[config.mk]
export PLATFORM = asap7
export DESIGN_NAME = wb_arbiter_flat
export DESIGN_NICKNAME = d
export VERILOG_FILES = /design/src/rtl/wb_arbiter_pkg.sv /design/src/rtl/wb_arbiter_if.sv /design/src/rtl/wb_arbiter_div_result_queue.sv /design/src/rtl/wb_arbiter.sv /design/src/flat_wrapper.sv
export SDC_FILE = /design/constraint.sdc
export NUM_CORES = 1
export LEC_CHECK = 0
export BUFFER_PORTS_ARGS = -buffer_cell BUFx2_ASAP7_75t_R
export CORE_MARGIN = 1.2
export CORE_UTILIZATION = 50
export CORNER = TC
export DETAILED_ROUTE_END_ITERATION = 6
export PLACE_DENSITY = 0.73
export SKIP_LAST_GASP = 1
export SYNTH_ARGS = -nofsm -noshare
export SYNTH_HDL_FRONTEND = slang
export SYNTH_SLANG_ARGS = --single-unit
[constraint.sdc]
# times in ps, capacitances in fF
create_clock -name clk -period 340 [get_ports clk]
set_input_delay 68 -clock clk [delete_from_list [all_inputs] [get_ports clk]]
set_output_delay 68 -clock clk [all_outputs]
set_load 1 [all_outputs]
[src/rtl/wb_arbiter_pkg.sv]
`default_nettype none
// ============================================================================
// Module      : wb_arbiter_pkg
// Description : Shared writeback types and sizing for the writeback arbiter.
// Revision    : 1.0 - initial release
// ============================================================================
package wb_arbiter_pkg;

    localparam int REG_WIDTH    = 5;
    localparam int DIV_WB_DEPTH = 2;

    typedef struct packed {
        logic                 instruction_valid;
        logic                 register_write;
        logic [REG_WIDTH-1:0] rd;
        logic [31:0]          exe_result;
    } exe_wb_inf_t;

    typedef struct packed {
        logic [REG_WIDTH-1:0] rd;
        logic [31:0]          data;
    } div_entry_t;

endpackage : wb_arbiter_pkg
`default_nettype wire

[src/rtl/wb_arbiter_if.sv]
`default_nettype none
// ============================================================================
// Module      : wb_arbiter_if
// Description : Execute-to-register-file writeback bundle with core controls.
// Revision    : 1.0 - initial release
// ============================================================================
interface wb_arbiter_if;
    import wb_arbiter_pkg::*;

    logic                 stall;
    logic                 flush;
    exe_wb_inf_t          pipe_wb_inf;
    exe_wb_inf_t          div_wb_inf;
    logic                 rf_we;
    logic [REG_WIDTH-1:0] rf_rd;
    logic [31:0]          rf_wdata;
    logic                 div_wb_full;
    logic                 div_wb_overflow;

    modport master (
        output stall, flush, pipe_wb_inf, div_wb_inf,
        input  rf_we, rf_rd, rf_wdata, div_wb_full, div_wb_overflow
    );

    modport slave (
        input  stall, flush, pipe_wb_inf, div_wb_inf,
        output rf_we, rf_rd, rf_wdata, div_wb_full, div_wb_overflow
    );

endinterface : wb_arbiter_if
`default_nettype wire

[src/rtl/wb_arbiter_div_result_queue.sv]
`default_nettype none
// ============================================================================
// Module      : div_result_queue
// Description : Circular buffer of divider results with per-entry valid bits
//               and an rd compare-and-kill port.
// Revision    : 1.0 - initial release
// ============================================================================
module div_result_queue
    import wb_arbiter_pkg::*;
#(
    parameter  int DEPTH = DIV_WB_DEPTH,
    localparam int PW    = $clog2(DEPTH),
    localparam int CW    = $clog2(DEPTH) + 1
) (
    input  logic                 clk,
    input  logic                 rst_n,
    input  logic                 i_clear,
    input  logic                 i_enq,
    input  div_entry_t           i_enq_data,
    input  logic                 i_deq,
    input  logic                 i_kill,
    input  logic [REG_WIDTH-1:0] i_kill_rd,
    output logic                 o_head_valid,
    output div_entry_t           o_head_data,
    output logic                 o_empty,
    output logic [CW-1:0]        o_count
);

    logic [PW-1:0]    r_wptr;
    logic [PW-1:0]    r_rptr;
    logic [CW-1:0]    r_count;
    logic [DEPTH-1:0] r_valid;
    div_entry_t       r_mem [DEPTH];

    // A killed entry keeps its slot; it is retired by a normal dequeue.
    always_ff @(posedge clk or negedge rst_n) begin
        if (!rst_n) begin
            r_wptr  <= '0;
            r_rptr  <= '0;
            r_count <= '0;
            r_valid <= '0;
        end else if (i_clear) begin
            r_wptr  <= '0;
            r_rptr  <= '0;
            r_count <= '0;
            r_valid <= '0;
        end else begin
            for (int i = 0; i < DEPTH; i++) begin
                if (i_kill && r_valid[i] && (r_mem[i].rd == i_kill_rd)) begin
                    r_valid[i] <= 1'b0;
                end
            end
            if (i_deq) begin
                r_valid[r_rptr] <= 1'b0;
                r_rptr          <= r_rptr + PW'(1);
            end
            if (i_enq) begin
                r_valid[r_wptr] <= 1'b1;
                r_wptr          <= r_wptr + PW'(1);
            end
            case ({i_enq, i_deq})
                2'b10:   r_count <= r_count + CW'(1);
                2'b01:   r_count <= r_count - CW'(1);
                default: r_count <= r_count;
            endcase
        end
    end

    always_ff @(posedge clk) begin
        if (i_enq) begin
            r_mem[r_wptr] <= i_enq_data;
        end
    end

    assign o_head_valid = r_valid[r_rptr];
    assign o_head_data  = r_mem[r_rptr];
    assign o_empty      = (r_count == '0);
    assign o_count      = r_count;

endmodule : div_result_queue
`default_nettype wire

[src/rtl/wb_arbiter.sv]
`default_nettype none
// ============================================================================
// Module      : wb_arbiter
// Description : Merges pipeline and divider results onto the register-file
//               write port, queueing colliding divider results in order.
// Revision    : 1.0 - initial release
// ============================================================================
module wb_arbiter
    import wb_arbiter_pkg::*;
#(
    parameter  int DEPTH = DIV_WB_DEPTH,
    localparam int CW    = $clog2(DEPTH) + 1
) (
    input  logic         clk,
    input  logic         rst_n,
    wb_arbiter_if.slave  wb
);

    exe_wb_inf_t          w_pipe;
    exe_wb_inf_t          w_div;
    logic                 w_pipe_req;
    logic                 w_div_arrive;
    logic                 w_div_req;
    logic                 w_bypass;
    logic                 w_enq;
    logic                 w_deq;
    logic                 w_deq_wr;
    logic                 w_q_full;
    logic                 w_ovf_set;
    logic                 w_head_valid;
    div_entry_t           w_head_data;
    logic                 w_q_empty;
    logic [CW-1:0]        w_count;

    logic                 r_rf_we;
    logic [REG_WIDTH-1:0] r_rf_rd;
    logic [31:0]          r_rf_wdata;
    logic                 r_overflow;

    assign w_pipe = wb.pipe_wb_inf;
    assign w_div  = wb.div_wb_inf;

    assign w_pipe_req   = w_pipe.instruction_valid & w_pipe.register_write
                        & ~wb.stall & (w_pipe.rd != '0);
    assign w_div_arrive = w_div.instruction_valid & w_div.register_write
                        & (w_div.rd != '0) & ~wb.flush;
    // A divider result aimed at the same rd as a concurrent pipeline write is stale.
    assign w_div_req    = w_div_arrive & ~(w_pipe_req & (w_div.rd == w_pipe.rd));

    assign w_q_full  = (w_count == CW'(DEPTH));
    assign w_bypass  = w_div_req & ~w_pipe_req & w_q_empty;
    assign w_enq     = w_div_req & ~w_bypass & ~w_q_full;
    assign w_ovf_set = w_div_req & ~w_bypass & w_q_full;
    assign w_deq     = ~w_q_empty & ~w_pipe_req & ~wb.flush;
    assign w_deq_wr  = w_deq & w_head_valid;

    div_result_queue #(
        .DEPTH (DEPTH)
    ) u_queue (
        .clk          (clk),
        .rst_n        (rst_n),
        .i_clear      (wb.flush),
        .i_enq        (w_enq),
        .i_enq_data   ({w_div.rd, w_div.exe_result}),
        .i_deq        (w_deq),
        .i_kill       (w_pipe_req),
        .i_kill_rd    (w_pipe.rd),
        .o_head_valid (w_head_valid),
        .o_head_data  (w_head_data),
        .o_empty      (w_q_empty),
        .o_count      (w_count)
    );

    always_ff @(posedge clk or negedge rst_n) begin
        if (!rst_n) begin
            r_rf_we    <= 1'b0;
            r_rf_rd    <= '0;
            r_rf_wdata <= '0;
            r_overflow <= 1'b0;
        end else begin
            r_rf_we <= w_pipe_req | w_bypass | w_deq_wr;
            if (w_pipe_req) begin
                r_rf_rd    <= w_pipe.rd;
                r_rf_wdata <= w_pipe.exe_result;
            end else if (w_bypass) begin
                r_rf_rd    <= w_div.rd;
                r_rf_wdata <= w_div.exe_result;
            end else if (w_deq_wr) begin
                r_rf_rd    <= w_head_data.rd;
                r_rf_wdata <= w_head_data.data;
            end
            if (w_ovf_set) begin
                r_overflow <= 1'b1;
            end
        end
    end

    assign wb.rf_we           = r_rf_we;
    assign wb.rf_rd           = r_rf_rd;
    assign wb.rf_wdata        = r_rf_wdata;
    assign wb.div_wb_full     = (w_count >= CW'(DEPTH - 1));
    assign wb.div_wb_overflow = r_overflow;

endmodule : wb_arbiter
`default_nettype wire

[src/flat_wrapper.sv]
// flat-port wrapper written by rule: the top's interface ports become plain ports
module wb_arbiter_flat import wb_arbiter_pkg::*;
#(
    parameter  int DEPTH = DIV_WB_DEPTH,
    localparam int CW    = $clog2(DEPTH) + 1
)
  (clk, rst_n, wb_stall, wb_flush, wb_pipe_wb_inf, wb_div_wb_inf, wb_rf_we, wb_rf_rd, wb_rf_wdata, wb_div_wb_full, wb_div_wb_overflow);
  wb_arbiter_if wb_i ();
  input  logic clk;
  input  logic rst_n;
  input wire logic [$bits(wb_i.stall)-1:0] wb_stall;
  input wire logic [$bits(wb_i.flush)-1:0] wb_flush;
  input wire logic [$bits(wb_i.pipe_wb_inf)-1:0] wb_pipe_wb_inf;
  input wire logic [$bits(wb_i.div_wb_inf)-1:0] wb_div_wb_inf;
  output wire logic [$bits(wb_i.rf_we)-1:0] wb_rf_we;
  output wire logic [$bits(wb_i.rf_rd)-1:0] wb_rf_rd;
  output wire logic [$bits(wb_i.rf_wdata)-1:0] wb_rf_wdata;
  output wire logic [$bits(wb_i.div_wb_full)-1:0] wb_div_wb_full;
  output wire logic [$bits(wb_i.div_wb_overflow)-1:0] wb_div_wb_overflow;
  assign wb_i.stall = wb_stall;
  assign wb_i.flush = wb_flush;
  assign wb_i.pipe_wb_inf = wb_pipe_wb_inf;
  assign wb_i.div_wb_inf = wb_div_wb_inf;
  assign wb_rf_we = wb_i.rf_we;
  assign wb_rf_rd = wb_i.rf_rd;
  assign wb_rf_wdata = wb_i.rf_wdata;
  assign wb_div_wb_full = wb_i.div_wb_full;
  assign wb_div_wb_overflow = wb_i.div_wb_overflow;
  wb_arbiter #(.DEPTH(DEPTH)) u_core (.clk(clk), .rst_n(rst_n), .wb(wb_i));
endmodule
==> results.sh, run 1 <==
export IMPL_run_status="completed"
export IMPL_ys_seq_area_share_pct=44.4
export IMPL_clockRootBuffer="BUFx4_ASAP7_75t_R"
export IMPL_design_core_area_um2=170
export IMPL_worstSkewPairLatency_ps=84
export IMPL_final_period_minus_worst_setup_slack_ps=299
export IMPL_port_buffer_count=121
export IMPL_synth_common_cells="74 x DFFHQNx1_ASAP7_75t_R, 72 x OA21x2_ASAP7_75t_R, 57 x INVx1_ASAP7_75t_R, 53 x OR2x2_ASAP7_75t_R, 49 x AO21x1_ASAP7_75t_R"
export IMPL_floorplan_die_width_um=15.6
export IMPL_rrSetupSlack_ps=46
export IMPL_power_density_mw_per_mm2=15500
export IMPL_timing_worst_slew_pin_value_ps=218
export IMPL_routabilityCongestion=0.528
export IMPL_maximum_single_stage_delay_on_the_critical_path_ps=75
export IMPL_whs_path_depth=2
export IMPL_fin_worst_skew_ps=6.83
export IMPL_cellLeakagePower_nw=86.8
export IMPL_floorplan_die_area_um2=243
export IMPL_grt_use_total_pct=9.45
export IMPL_r2r_start="u_core.u_queue.o_count[0]$_DFFE_PN0P_"
export IMPL_synthesis_yosys_warnings=1
export IMPL_synthDistinctLibCells=33
export IMPL_cts_made_buffers=17
export IMPL_finalWirelength_um=1860
export IMPL_synth_top_cells_by_area="DFFHQNx1_ASAP7_75t_R 25%, DFFASRHQNx1_ASAP7_75t_R 20%, OA21x2_ASAP7_75t_R 8.4%, AO222x2_ASAP7_75t_R 5.4%, OR2x2_ASAP7_75t_R 5.3%"
export IMPL_timing_worst_setup_path_type="reg -> out"
export IMPL_critical_path_slowest_cell="DFFASRHQNx1_ASAP7_75t_R"
export IMPL_crit_reg2reg_capture="u_core.u_queue.r_mem[0][21]$_DFFE_PP_"
export IMPL_clock_path_buffers=2
export IMPL_cts_repair_resize_count=0
export IMPL_max_slew_margin_pct=31.8
export IMPL_crit_path_start_kind="flip-flop"
export IMPL_num_nets_final=876
export IMPL_detail_route_vias_per_cell=7.02
export IMPL_unrepaired_setup_endpoints_after_global_routing="false"
export IMPL_grt_max_degree=46
export IMPL_drt_wirelength_per_cell_um=2.06
export IMPL_final_hold_violation_count=0
export IMPL_utilization_pct=61.7
export IMPL_setup_violations_final=0
export IMPL_count_of_boundary_i_o_pins=122
export IMPL_via_count_of_the_first_global_routing_pass=6160
export IMPL_worst_setup_hold_path_clk_slew_ps=14
export IMPL_max_vdd_ir_drop_uv=3690
export IMPL_dominantRegCellSynth="DFFHQNx1_ASAP7_75t_R"
export IMPL_whs_ps=8.98
export IMPL_worstRegToRegCells=6
export IMPL_post_route_drc_count=0
export IMPL_cts_repair_timing_setup_buffer_count=0
export IMPL_first_pass_grt_wire_length_um=2990
export IMPL_ant_diodes=0
export IMPL_cts_htree_levels=4
export IMPL_cp_data_required_time_ps=272
export IMPL_detailedRoute_firstIterationViolations=129
export IMPL_detail_route_antenna_nets=0
export IMPL_std_cell_rows=48
export IMPL_detailroute_via_count=6341
export IMPL_synth_area_per_cell_um2=0.141
export IMPL_gr_total_overflow=0
export IMPL_arrival_ps=231
export IMPL_end_kind="primary output"
export IMPL_place_hpwl_um=1340
export IMPL_hold_buffers=0
export IMPL_drv_slew=0
export IMPL_asyncSetResetFlopFracSynth_pct=37.8
export IMPL_setup_slack_ps=41.5
export IMPL_synth_top_cell_area_share_pct=24.8
export IMPL_crit_path_max_fanout=6
export IMPL_worst_hold_path_endpoint="u_core.u_queue.r_mem[1][4]$_DFFE_PP_"
export IMPL_tritoncts="built"
export IMPL_worst_hold_startpoint="wb_div_wb_inf[4]"
export IMPL_setup_slack_at_placement_ps=-15.9
export IMPL_critical_path_startpoint="u_core.u_queue.o_count[0]$_DFFE_PN0P_"
export IMPL_most_numerous_cell_in_the_yosys_netlist="DFFHQNx1_ASAP7_75t_R"
export IMPL_synth_top_cell_by_area="DFFHQNx1_ASAP7_75t_R"
export IMPL_first_pass_iters=4
export IMPL_achievable_frequency_mhz=3350
export IMPL_worstPathCellList="AND2x2 > INVx1 > BUFx2"
export IMPL_max_cap_violations=0
export IMPL_die_y_um=15.6
export IMPL_syn_cell_area_um2=87.1
export IMPL_initial_core_util_pct=51.2
export IMPL_area_growth_pct=20.5
export IMPL_cts_sinks=119
export IMPL_final_layout_size_suffix_gt1_share_pct=48.9
export IMPL_netlist_instances=616
export IMPL_min_period_over_period_pct=87.8
export IMPL_class_of_the_tightest_hold_or_removal_check="in -> reg"
export IMPL_ys_ff_latch=119
[through the flow]
| step | area [um2] | power [W] | TNS, ps | instances |
|---|---|---|---|---|
| floorplan | 89.0 | 0.00108 | 0 | 660 |
| global placement | 100 | 0.00120 | -578 | 871 |
| detailed placement | 100 | 0.00120 | -913 | 871 |
| CTS | 105 | 0.00164 | 0 | 903 |
| global route | 105 | 0.00168 | 0 | 903 |
| finish | 105 | 0.00163 | 0 | 903 |
[how the worst max path moves through the flow]
stage / endpoint / slack, ps
finish: wb_div_wb_full / 41
global route: wb_div_wb_full / 31
CTS: wb_div_wb_full / 40
detailed placement: u_core.u_queue.r_mem[1][22]$_DFFE_PP_ / -16
global placement: u_core.u_queue.o_count[0]$_DFFE_PN0P_ / -10
floorplan: u_core.u_queue.r_mem[0][32]$_DFFE_PP_ / 22
[area by class of cell]
cell class	instances	area [um2]
flip-flops and latches	119	38.6
repair buffers	158	12.7
fillers	905	65.1
tie cells	45	1.97
multi-input cells	395	41.4
inverters	58	2.57
clock buffers	26	4.46
well taps	96	2.80
clock inverters	6	0.452
[per-layer routing]
metal | GRT usage (%) | up-vias | routed length, um
M4 | 3.05 | 85 | 163
M5 | 3.21 | 0 | 80
M7 | 0 | - | 0
M1 | - | 2414 | -
M2 | 20.7 | 3471 | 705
M3 | 19.2 | 371 | 913
M6 | 0 | 0 | 0
[power breakdown]
part | switching [W] | internal, W
Sequential | 0.0000766 | 0.000602
Combinational | 0.000206 | 0.000311
Clock | 0.000168 | 0.000268
[cell families (layout without fill, tap and decap cells)]
| kind of cell | Yosys count | in the layout | synth area share [%] |
|---|---|---|---|
| AO/OA/AOI/OAI | 209 | 209 | 27.1 |
| XOR/XNOR | 16 | 16 | 2.95 |
| buffers and inverters | 101 | 248 | 8.06 |
| flip-flops | 119 | 119 | 44.4 |
| other | 1 | 45 | 0.0502 |
| AND/OR/NAND/NOR | 170 | 170 | 17.4 |
[sequential cells by signal, summed over array words and instances, names as in the netlist]
name and cells:
u_core.u_queue.o_count 2, u_core.u_queue.r_wptr 1, u_core.wb.rf_we 1, u_core.u_queue.r_mem 74, u_core.wb.div_wb_overflow 1, u_core.wb.rf_rd 5
u_core.wb.rf_wdata 32, u_core.u_queue.r_valid 2, u_core.u_queue.r_rptr 1
[placed cells by master, fill, tap and decap left out, drive strengths merged]
cell type,Yosys,layout
AO21,56,56
BUF,43,184
NAND2,47,47
XOR2,15,15
AOI21,2,2
OR5,3,3
DFFASRHQN,45,45
AO32,2,2
TIEHI,1,45
AND2,14,14
OAI21,30,30
NAND3,1,1
AO222,27,27
OR3,3,3
XNOR2,1,1
AOI22,7,7
OA21,72,72
INV,58,64
AND4,3,3
DFFHQN,74,74
NOR2,38,38
AO221,2,2
OR2,53,53
OA211,11,11
OR4,3,3
AND3,5,5
[critical path: cells and delay by family, from the launching register on]
| kind | cells | cell delay, ps |
|---|---|---|
| buffers and inverters | 2 | 35 |
| DFF | 1 | 75 |
| and+or+nand+nor | 1 | 37 |
No activity file was read; power rests on OpenSTA's default activity.
==> inputs of run 2 (changes only) <==
--- a/config.mk
+++ b/config.mk
@@ -5,12 +5,14 @@
 export SDC_FILE = /design/constraint.sdc
 export NUM_CORES = 1
 export LEC_CHECK = 0
+export ABC_CLOCK_PERIOD_IN_PS = 340
 export BUFFER_PORTS_ARGS = -buffer_cell BUFx2_ASAP7_75t_R
 export CORE_MARGIN = 1.2
 export CORE_UTILIZATION = 50
 export CORNER = TC
 export DETAILED_ROUTE_END_ITERATION = 6
 export PLACE_DENSITY = 0.73
+export RECOVER_POWER = 50
 export SKIP_LAST_GASP = 1
 export SYNTH_ARGS = -nofsm -noshare
 export SYNTH_HDL_FRONTEND = slang
==> results.sh, run 2 (synthesis results as in run 1) <==
export IMPL_cellLeakagePower_nw=86.6
export IMPL_layout_cells_most_common="BUFx2_ASAP7_75t_R"
export IMPL_max_cap_violations=0
export IMPL_end_kind="flip-flop"
export IMPL_cts_sinks=119
export IMPL_setup_slack_at_placement_ps=-15.9
export IMPL_via_count_of_the_first_global_routing_pass=6160
export IMPL_path_delay_family="buffers and inverters"
export IMPL_routabilityCongestion=0.528
export IMPL_worstPathBufferInverterCount=2
export IMPL_drt_wirelength_per_cell_um=2.06
export IMPL_area_growth_pct=20.5
export IMPL_layout_area_seq_um2=38.6
export IMPL_timing_worst_setup_path_type="reg -> reg"
export IMPL_initial_core_util_pct=51.2
export IMPL_drv_slew=0
export IMPL_cts_htree_levels=4
export IMPL_critical_path_slowest_cell="DFFASRHQNx1_ASAP7_75t_R"
export IMPL_first_pass_iters=4
export IMPL_place_hpwl_um=1340
export IMPL_port_buffer_count=121
export IMPL_placedInstanceArea_um2=100
export IMPL_grt_use_total_pct=9.45
export IMPL_post_route_drc_count=0
export IMPL_timing_worst_slew_pin_value_ps=218
export IMPL_path_common_cell="OA21x2_ASAP7_75t_R"
export IMPL_crit_path_max_fanout=13
export IMPL_max_vdd_ir_drop_uv=3690
export IMPL_worstPathCellList="AND2x2 > OR3x1 > OA21x2 > INVx1 > BUFx3 > OA21x2"
export IMPL_detail_route_antenna_nets=0
export IMPL_power_switching_share_pct=27.6
export IMPL_switching_power_w=0.000451
export IMPL_clockRootBuffer="BUFx4_ASAP7_75t_R"
export IMPL_cts_made_buffers=17
export IMPL_grt_max_degree=46
export IMPL_mostFrequentLayoutCells="130 x BUFx2_ASAP7_75t_R, 74 x DFFHQNx1_ASAP7_75t_R, 72 x OA21x2_ASAP7_75t_R, 57 x INVx1_ASAP7_75t_R, 53 x OR2x2_ASAP7_75t_R"
export IMPL_num_fill_cells=909
export IMPL_worst_setup_hold_path_clk_slew_ps=14
export IMPL_first_pass_grt_wire_length_um=2990
export IMPL_relative_contribution_of_sequential_cells_to_total_power_pct=41.6
export IMPL_fin_worst_skew_ps=6.83
export IMPL_largest_register="u_core.u_queue.r_mem"
export IMPL_floorplan_die_width_um=15.6
export IMPL_final_hold_violation_count=0
export IMPL_count_of_boundary_i_o_pins=122
export IMPL_largest_reg_flops=74
export IMPL_cts_repair_timing_setup_buffer_count=0
export IMPL_class_of_the_tightest_hold_or_removal_check="in -> reg"
export IMPL_num_nets_final=876
export IMPL_intPower_w=0.00118
export IMPL_detail_route_vias_per_cell=7.03
export IMPL_detailedRoute_firstIterationViolations=129
export IMPL_gr_total_overflow=0
export IMPL_std_cell_rows=48
export IMPL_cts_repair_resize_count=0
export IMPL_detailroute_via_count=6345
export IMPL_unrepaired_setup_endpoints_after_global_routing="false"
export IMPL_design_core_area_um2=170
export IMPL_die_y_um=15.6
export IMPL_final_layout_size_suffix_gt1_share_pct=48.8
export IMPL_finalWirelength_um=1860
export IMPL_numPlacedInstances=871
export IMPL_setup_slack_ps=22.0
export IMPL_worstSkewPairLatency_ps=84
export IMPL_crit_path_start_kind="flip-flop"
export IMPL_min_period_over_period_pct=93.5
export IMPL_p_clk_share_pct=26.8
export IMPL_final_period_minus_worst_setup_slack_ps=318
export IMPL_cp_data_required_time_ps=404
export IMPL_stdcell_count=903
export IMPL_ant_diodes=0
export IMPL_pwr_share_comb_pct=31.6
export IMPL_power_density_mw_per_mm2=15500
export IMPL_finalInstanceArea_um2=105
export IMPL_run_status="completed"
export IMPL_achievable_frequency_mhz=3140
export IMPL_multiInputGateArea_um2=41.4
export IMPL_tritoncts="built"
export IMPL_hold_buffers=0
export IMPL_clock_path_buffers=2
export IMPL_maximum_single_stage_delay_on_the_critical_path_ps=75
export IMPL_floorplan_die_area_um2=243
export IMPL_max_slew_margin_pct=31.7
export IMPL_setup_violations_final=0
export IMPL_arrival_ps=382
## run 2: cell count changes in the layout (fill, tap and decap cells not counted)
cell / change
BUFx2_ASAP7_75t_R: +4
BUFx3_ASAP7_75t_R: -4
INVx1_ASAP7_75t_R: +1
INVx2_ASAP7_75t_R: -1
## run 2: per-layer routing
metal / up-vias / routed length (um) / track usage [%]
M1: 2414 / - / -
M2: 3472 / 706 / 20.7
M3: 372 / 913 / 19.2
M4: 87 / 163 / 3.05
M7: - / 0 / 0
M5: 0 / 81 / 3.21
M6: 0 / 0 / 0
## run 2: power by group through the flow
stage | sequential, W | clock [W] | combinational, W
after floorplan | 0.000680 | 0 | 0.000403
after global placement | 0.000686 | 0 | 0.000509
final | 0.000678 | 0.000436 | 0.000516
after detailed placement | 0.000689 | 0 | 0.000516
after global routing | 0.000684 | 0.000454 | 0.000542
after CTS | 0.000679 | 0.000440 | 0.000519
## run 2: worst reg2reg max path, delay by kind of cell, from the launching register on
| kind | cells | stage delay, ps |
|---|---|---|
| AO/OA/AOI/OAI | 2 | 56 |
| AND/OR/NAND/NOR | 2 | 71 |
| buffers and inverters | 2 | 97 |
| flip-flops | 1 | 75 |
## run 2: per-stage QoR
| stage | total power (W) | TNS [ps] | hold slack, ps | utilization [%] |
|---|---|---|---|---|
| after floorplan | 0.00108 | 0 | 46.8 | - |
| after global placement | 0.00120 | -578 | 59.9 | 58.8 |
| after detailed placement | 0.00120 | -913 | 60.3 | 58.8 |
| after CTS | 0.00164 | 0 | 8.11 | 61.7 |
| after global routing | 0.00168 | 0 | 4.04 | 61.7 |
| final | 0.00163 | 0 | 8.96 | 61.7 |
## run 2: path summary, 6_finish.rpt
kind / slack (ps) / endpoint / depth (start not counted) / from
min: 9 / u_core.u_queue.r_mem[1][4]$_DFFE_PP_ / 2 / wb_div_wb_inf[4]
max reg2reg: 22 / u_core.wb.rf_wdata[8]$_DFFE_PN0P_ / 6 / u_core.u_queue.o_count[0]$_DFFE_PN0P_
max in group asynchronous: 262 / u_core.wb.rf_rd[2]$_DFFE_PN0P_ / 1 / rst_n
min reg2reg: 59 / u_core.u_queue.r_wptr$_DFFE_PN0P_ / 1 / u_core.u_queue.r_wptr$_DFFE_PN0P_
max: 22 / u_core.wb.rf_wdata[8]$_DFFE_PN0P_ / 6 / u_core.u_queue.o_count[0]$_DFFE_PN0P_
min in group asynchronous: 28 / u_core.wb.rf_wdata[11]$_DFFE_PN0P_ / 1 / rst_n
## run 2: cell type report
class	instances	area share [%]
tie	45	1.88
inverter	58	2.43
clock inverter	6	0.431
sequential	119	36.8
multi-input combinational	395	39.4
tap	96	2.67
clock buffer	26	4.25
timing repair buffer	158	12.1
==> inputs of run 3 (changes only) <==
--- a/config.mk
+++ b/config.mk
@@ -6,7 +6,7 @@
 export NUM_CORES = 1
 export LEC_CHECK = 0
 export ABC_CLOCK_PERIOD_IN_PS = 340
-export BUFFER_PORTS_ARGS = -buffer_cell BUFx2_ASAP7_75t_R
+export BUFFER_PORTS_ARGS = -buffer_cell BUFx4_ASAP7_75t_R
 export CORE_MARGIN = 1.2
 export CORE_UTILIZATION = 50
 export CORNER = TC
==> results.sh, run 3 (synthesis results as in run 1) <==
export IMPL_run_status="completed"
export IMPL_count_of_boundary_i_o_pins=122
export IMPL_final_layout_size_suffix_gt1_share_pct=49.3
export IMPL_setup_slack_at_placement_ps=-27.4
export IMPL_cellLeakagePower_nw=94.9
export IMPL_place_hpwl_um=1370
export IMPL_setup_violations_final=0
export IMPL_grt_use_total_pct=9.50
export IMPL_timing_worst_slew_pin_value_ps=221
export IMPL_m3_length_um=911
export IMPL_cp_data_required_time_ps=410
export IMPL_m4_layer_wire_length_in_the_routed_design_um=165
export IMPL_std_cell_rows=48
export IMPL_totalPowerFinal_w=0.00173
export IMPL_fin_worst_skew_ps=4.86
export IMPL_placedInstanceArea_um2=104
export IMPL_drt_wirelength_per_cell_um=2.05
export IMPL_die_y_um=15.6
export IMPL_finalInstanceArea_um2=110
export IMPL_final_period_minus_worst_setup_slack_ps=316
export IMPL_worstSkewPairLatency_ps=82
export IMPL_largest_register="u_core.u_queue.r_mem"
export IMPL_first_pass_iters=4
export IMPL_first_pass_grt_wire_length_um=3000
export IMPL_numPlacedInstances=876
export IMPL_wirelength_m2_um=701
export IMPL_cts_made_buffers=17
export IMPL_cts_repair_resize_count=0
export IMPL_arrival_ps=386
export IMPL_achievable_frequency_mhz=3160
export IMPL_clockRootBuffer="BUFx4_ASAP7_75t_R"
export IMPL_clock_path_buffers=2
export IMPL_design_core_area_um2=170
export IMPL_cts_repair_timing_setup_buffer_count=0
export IMPL_drv_slew=0
export IMPL_crit_path_start_kind="input port"
export IMPL_tritoncts="built"
export IMPL_worst_hold_path_endpoint="u_core.u_queue.r_mem[1][26]$_DFFE_PP_"
export IMPL_routabilityCongestion=0.539
export IMPL_port_buffer_count=121
export IMPL_final_hold_violation_count=0
export IMPL_mostFrequentLayoutCells="122 x BUFx4_ASAP7_75t_R, 74 x DFFHQNx1_ASAP7_75t_R, 72 x OA21x2_ASAP7_75t_R, 56 x INVx1_ASAP7_75t_R, 53 x OR2x2_ASAP7_75t_R"
export IMPL_floorplan_die_area_um2=243
export IMPL_cts_htree_levels=4
export IMPL_layout_cells_most_common="BUFx4_ASAP7_75t_R"
export IMPL_ant_diodes=0
export IMPL_detail_route_antenna_nets=0
export IMPL_hold_buffers=0
export IMPL_num_nets_final=881
export IMPL_class_of_the_tightest_hold_or_removal_check="in -> reg"
export IMPL_post_route_drc_count=0
export IMPL_detailroute_via_count=6268
export IMPL_detailedRoute_firstIterationViolations=123
export IMPL_worst_hold_startpoint="wb_div_wb_inf[26]"
export IMPL_crit_reg2reg_capture="u_core.u_queue.r_mem[0][19]$_DFFE_PP_"
export IMPL_max_vdd_ir_drop_uv=4670
export IMPL_finalWirelength_um=1860
export IMPL_area_growth_pct=25.8
export IMPL_whs_path_depth=2
export IMPL_cts_sinks=119
export IMPL_floorplan_die_width_um=15.6
export IMPL_timing_worst_setup_path_type="in -> reg"
export IMPL_grt_max_degree=46
export IMPL_stdcell_count=908
export IMPL_highest_layer="M5"
export IMPL_setup_slack_ps=23.5
export IMPL_rrSetupSlack_ps=44
export IMPL_r2r_start="u_core.u_queue.o_count[0]$_DFFE_PN0P_"
export IMPL_min_period_over_period_pct=93.1
export IMPL_detail_route_vias_per_cell=6.90
export IMPL_num_fill_cells=890
export IMPL_end_kind="flip-flop"
export IMPL_largest_reg_flops=74
export IMPL_gr_total_overflow=0
export IMPL_via_count_of_the_first_global_routing_pass=6212
export IMPL_initial_core_util_pct=51.2
export IMPL_max_cap_violations=0
export IMPL_power_density_mw_per_mm2=15800
export IMPL_unrepaired_setup_endpoints_after_global_routing="false"
export IMPL_worstRegToRegCells=6
export IMPL_crit_path_max_fanout=24
export IMPL_worst_setup_hold_path_clk_slew_ps=15
export IMPL_max_slew_margin_pct=31.0
run 3: cell types whose count changed in the layout (fill, tap and decap cells not counted), sizes merged:
cell,delta
INV,-3
BUF,+8
run 3: worst max-delay path by stage:
stage | endpoint | slack [ps] | cells past startpoint | startpoint
detailed placement | u_core.u_queue.r_mem[0][14]$_DFFE_PP_ | -27 | 9 | wb_pipe_wb_inf[35]
global route | u_core.u_queue.r_mem[1][22]$_DFFE_PP_ | 21 | 9 | wb_pipe_wb_inf[35]
global placement | u_core.u_queue.r_mem[0][14]$_DFFE_PP_ | -22 | 9 | wb_pipe_wb_inf[35]
finish | u_core.u_queue.r_mem[1][22]$_DFFE_PP_ | 24 | 9 | wb_pipe_wb_inf[35]
floorplan | u_core.u_queue.r_mem[0][32]$_DFFE_PP_ | 22 | 8 | wb_div_wb_inf[35]
CTS | wb_div_wb_full | 35 | 3 | u_core.u_queue.o_count[0]$_DFFE_PN0P_
run 3: cell type report:
cell class | instances | area [um2] | area share [%]
clock buffer | 29 | 5.42 | 4.95
tap | 96 | 2.80 | 2.56
sequential | 119 | 38.6 | 35.3
multi-input combinational | 395 | 41.4 | 37.8
clock inverter | 3 | 0.248 | 0.226
timing repair buffer | 163 | 16.5 | 15.1
tie | 45 | 1.97 | 1.80
inverter | 58 | 2.57 | 2.34
run 3: per-layer routing:
layer	vias up	track usage, %
M7	-	0
M4	81	2.97
M6	0	0
M2	3404	20.7
M1	2424	-
M3	359	19.3
M5	0	3.39
run 3: worst max-delay path, stage by stage:
cell	delay (ps)
BUFx4_ASAP7_75t_R	24
OR5x1_ASAP7_75t_R	56
NAND3x1_ASAP7_75t_R	27
BUFx4_ASAP7_75t_R	32
OA21x2_ASAP7_75t_R	23
OA211x2_ASAP7_75t_R	34
BUFx2_ASAP7_75t_R	62
NOR2x1_ASAP7_75t_R	24
AO21x1_ASAP7_75t_R	26
run 3: where the power goes:
part           internal (W)  switching (W)
combinational      0.000350       0.000205
sequential         0.000602      0.0000765
clock              0.000326       0.000168
total               0.00128       0.000450
run 3: per-stage QoR:
step           hold WS, ps  setup TNS (ps)  utilization [%]
2_1_floorplan         46.8               0                -
3_3_place_gp          59.7           -1096             61.3
3_5_place_dp          60.0           -1498             61.3
4_1_cts               5.59               0             64.6
5_1_grt               10.4               0             64.4
6_report              15.5               0             64.4
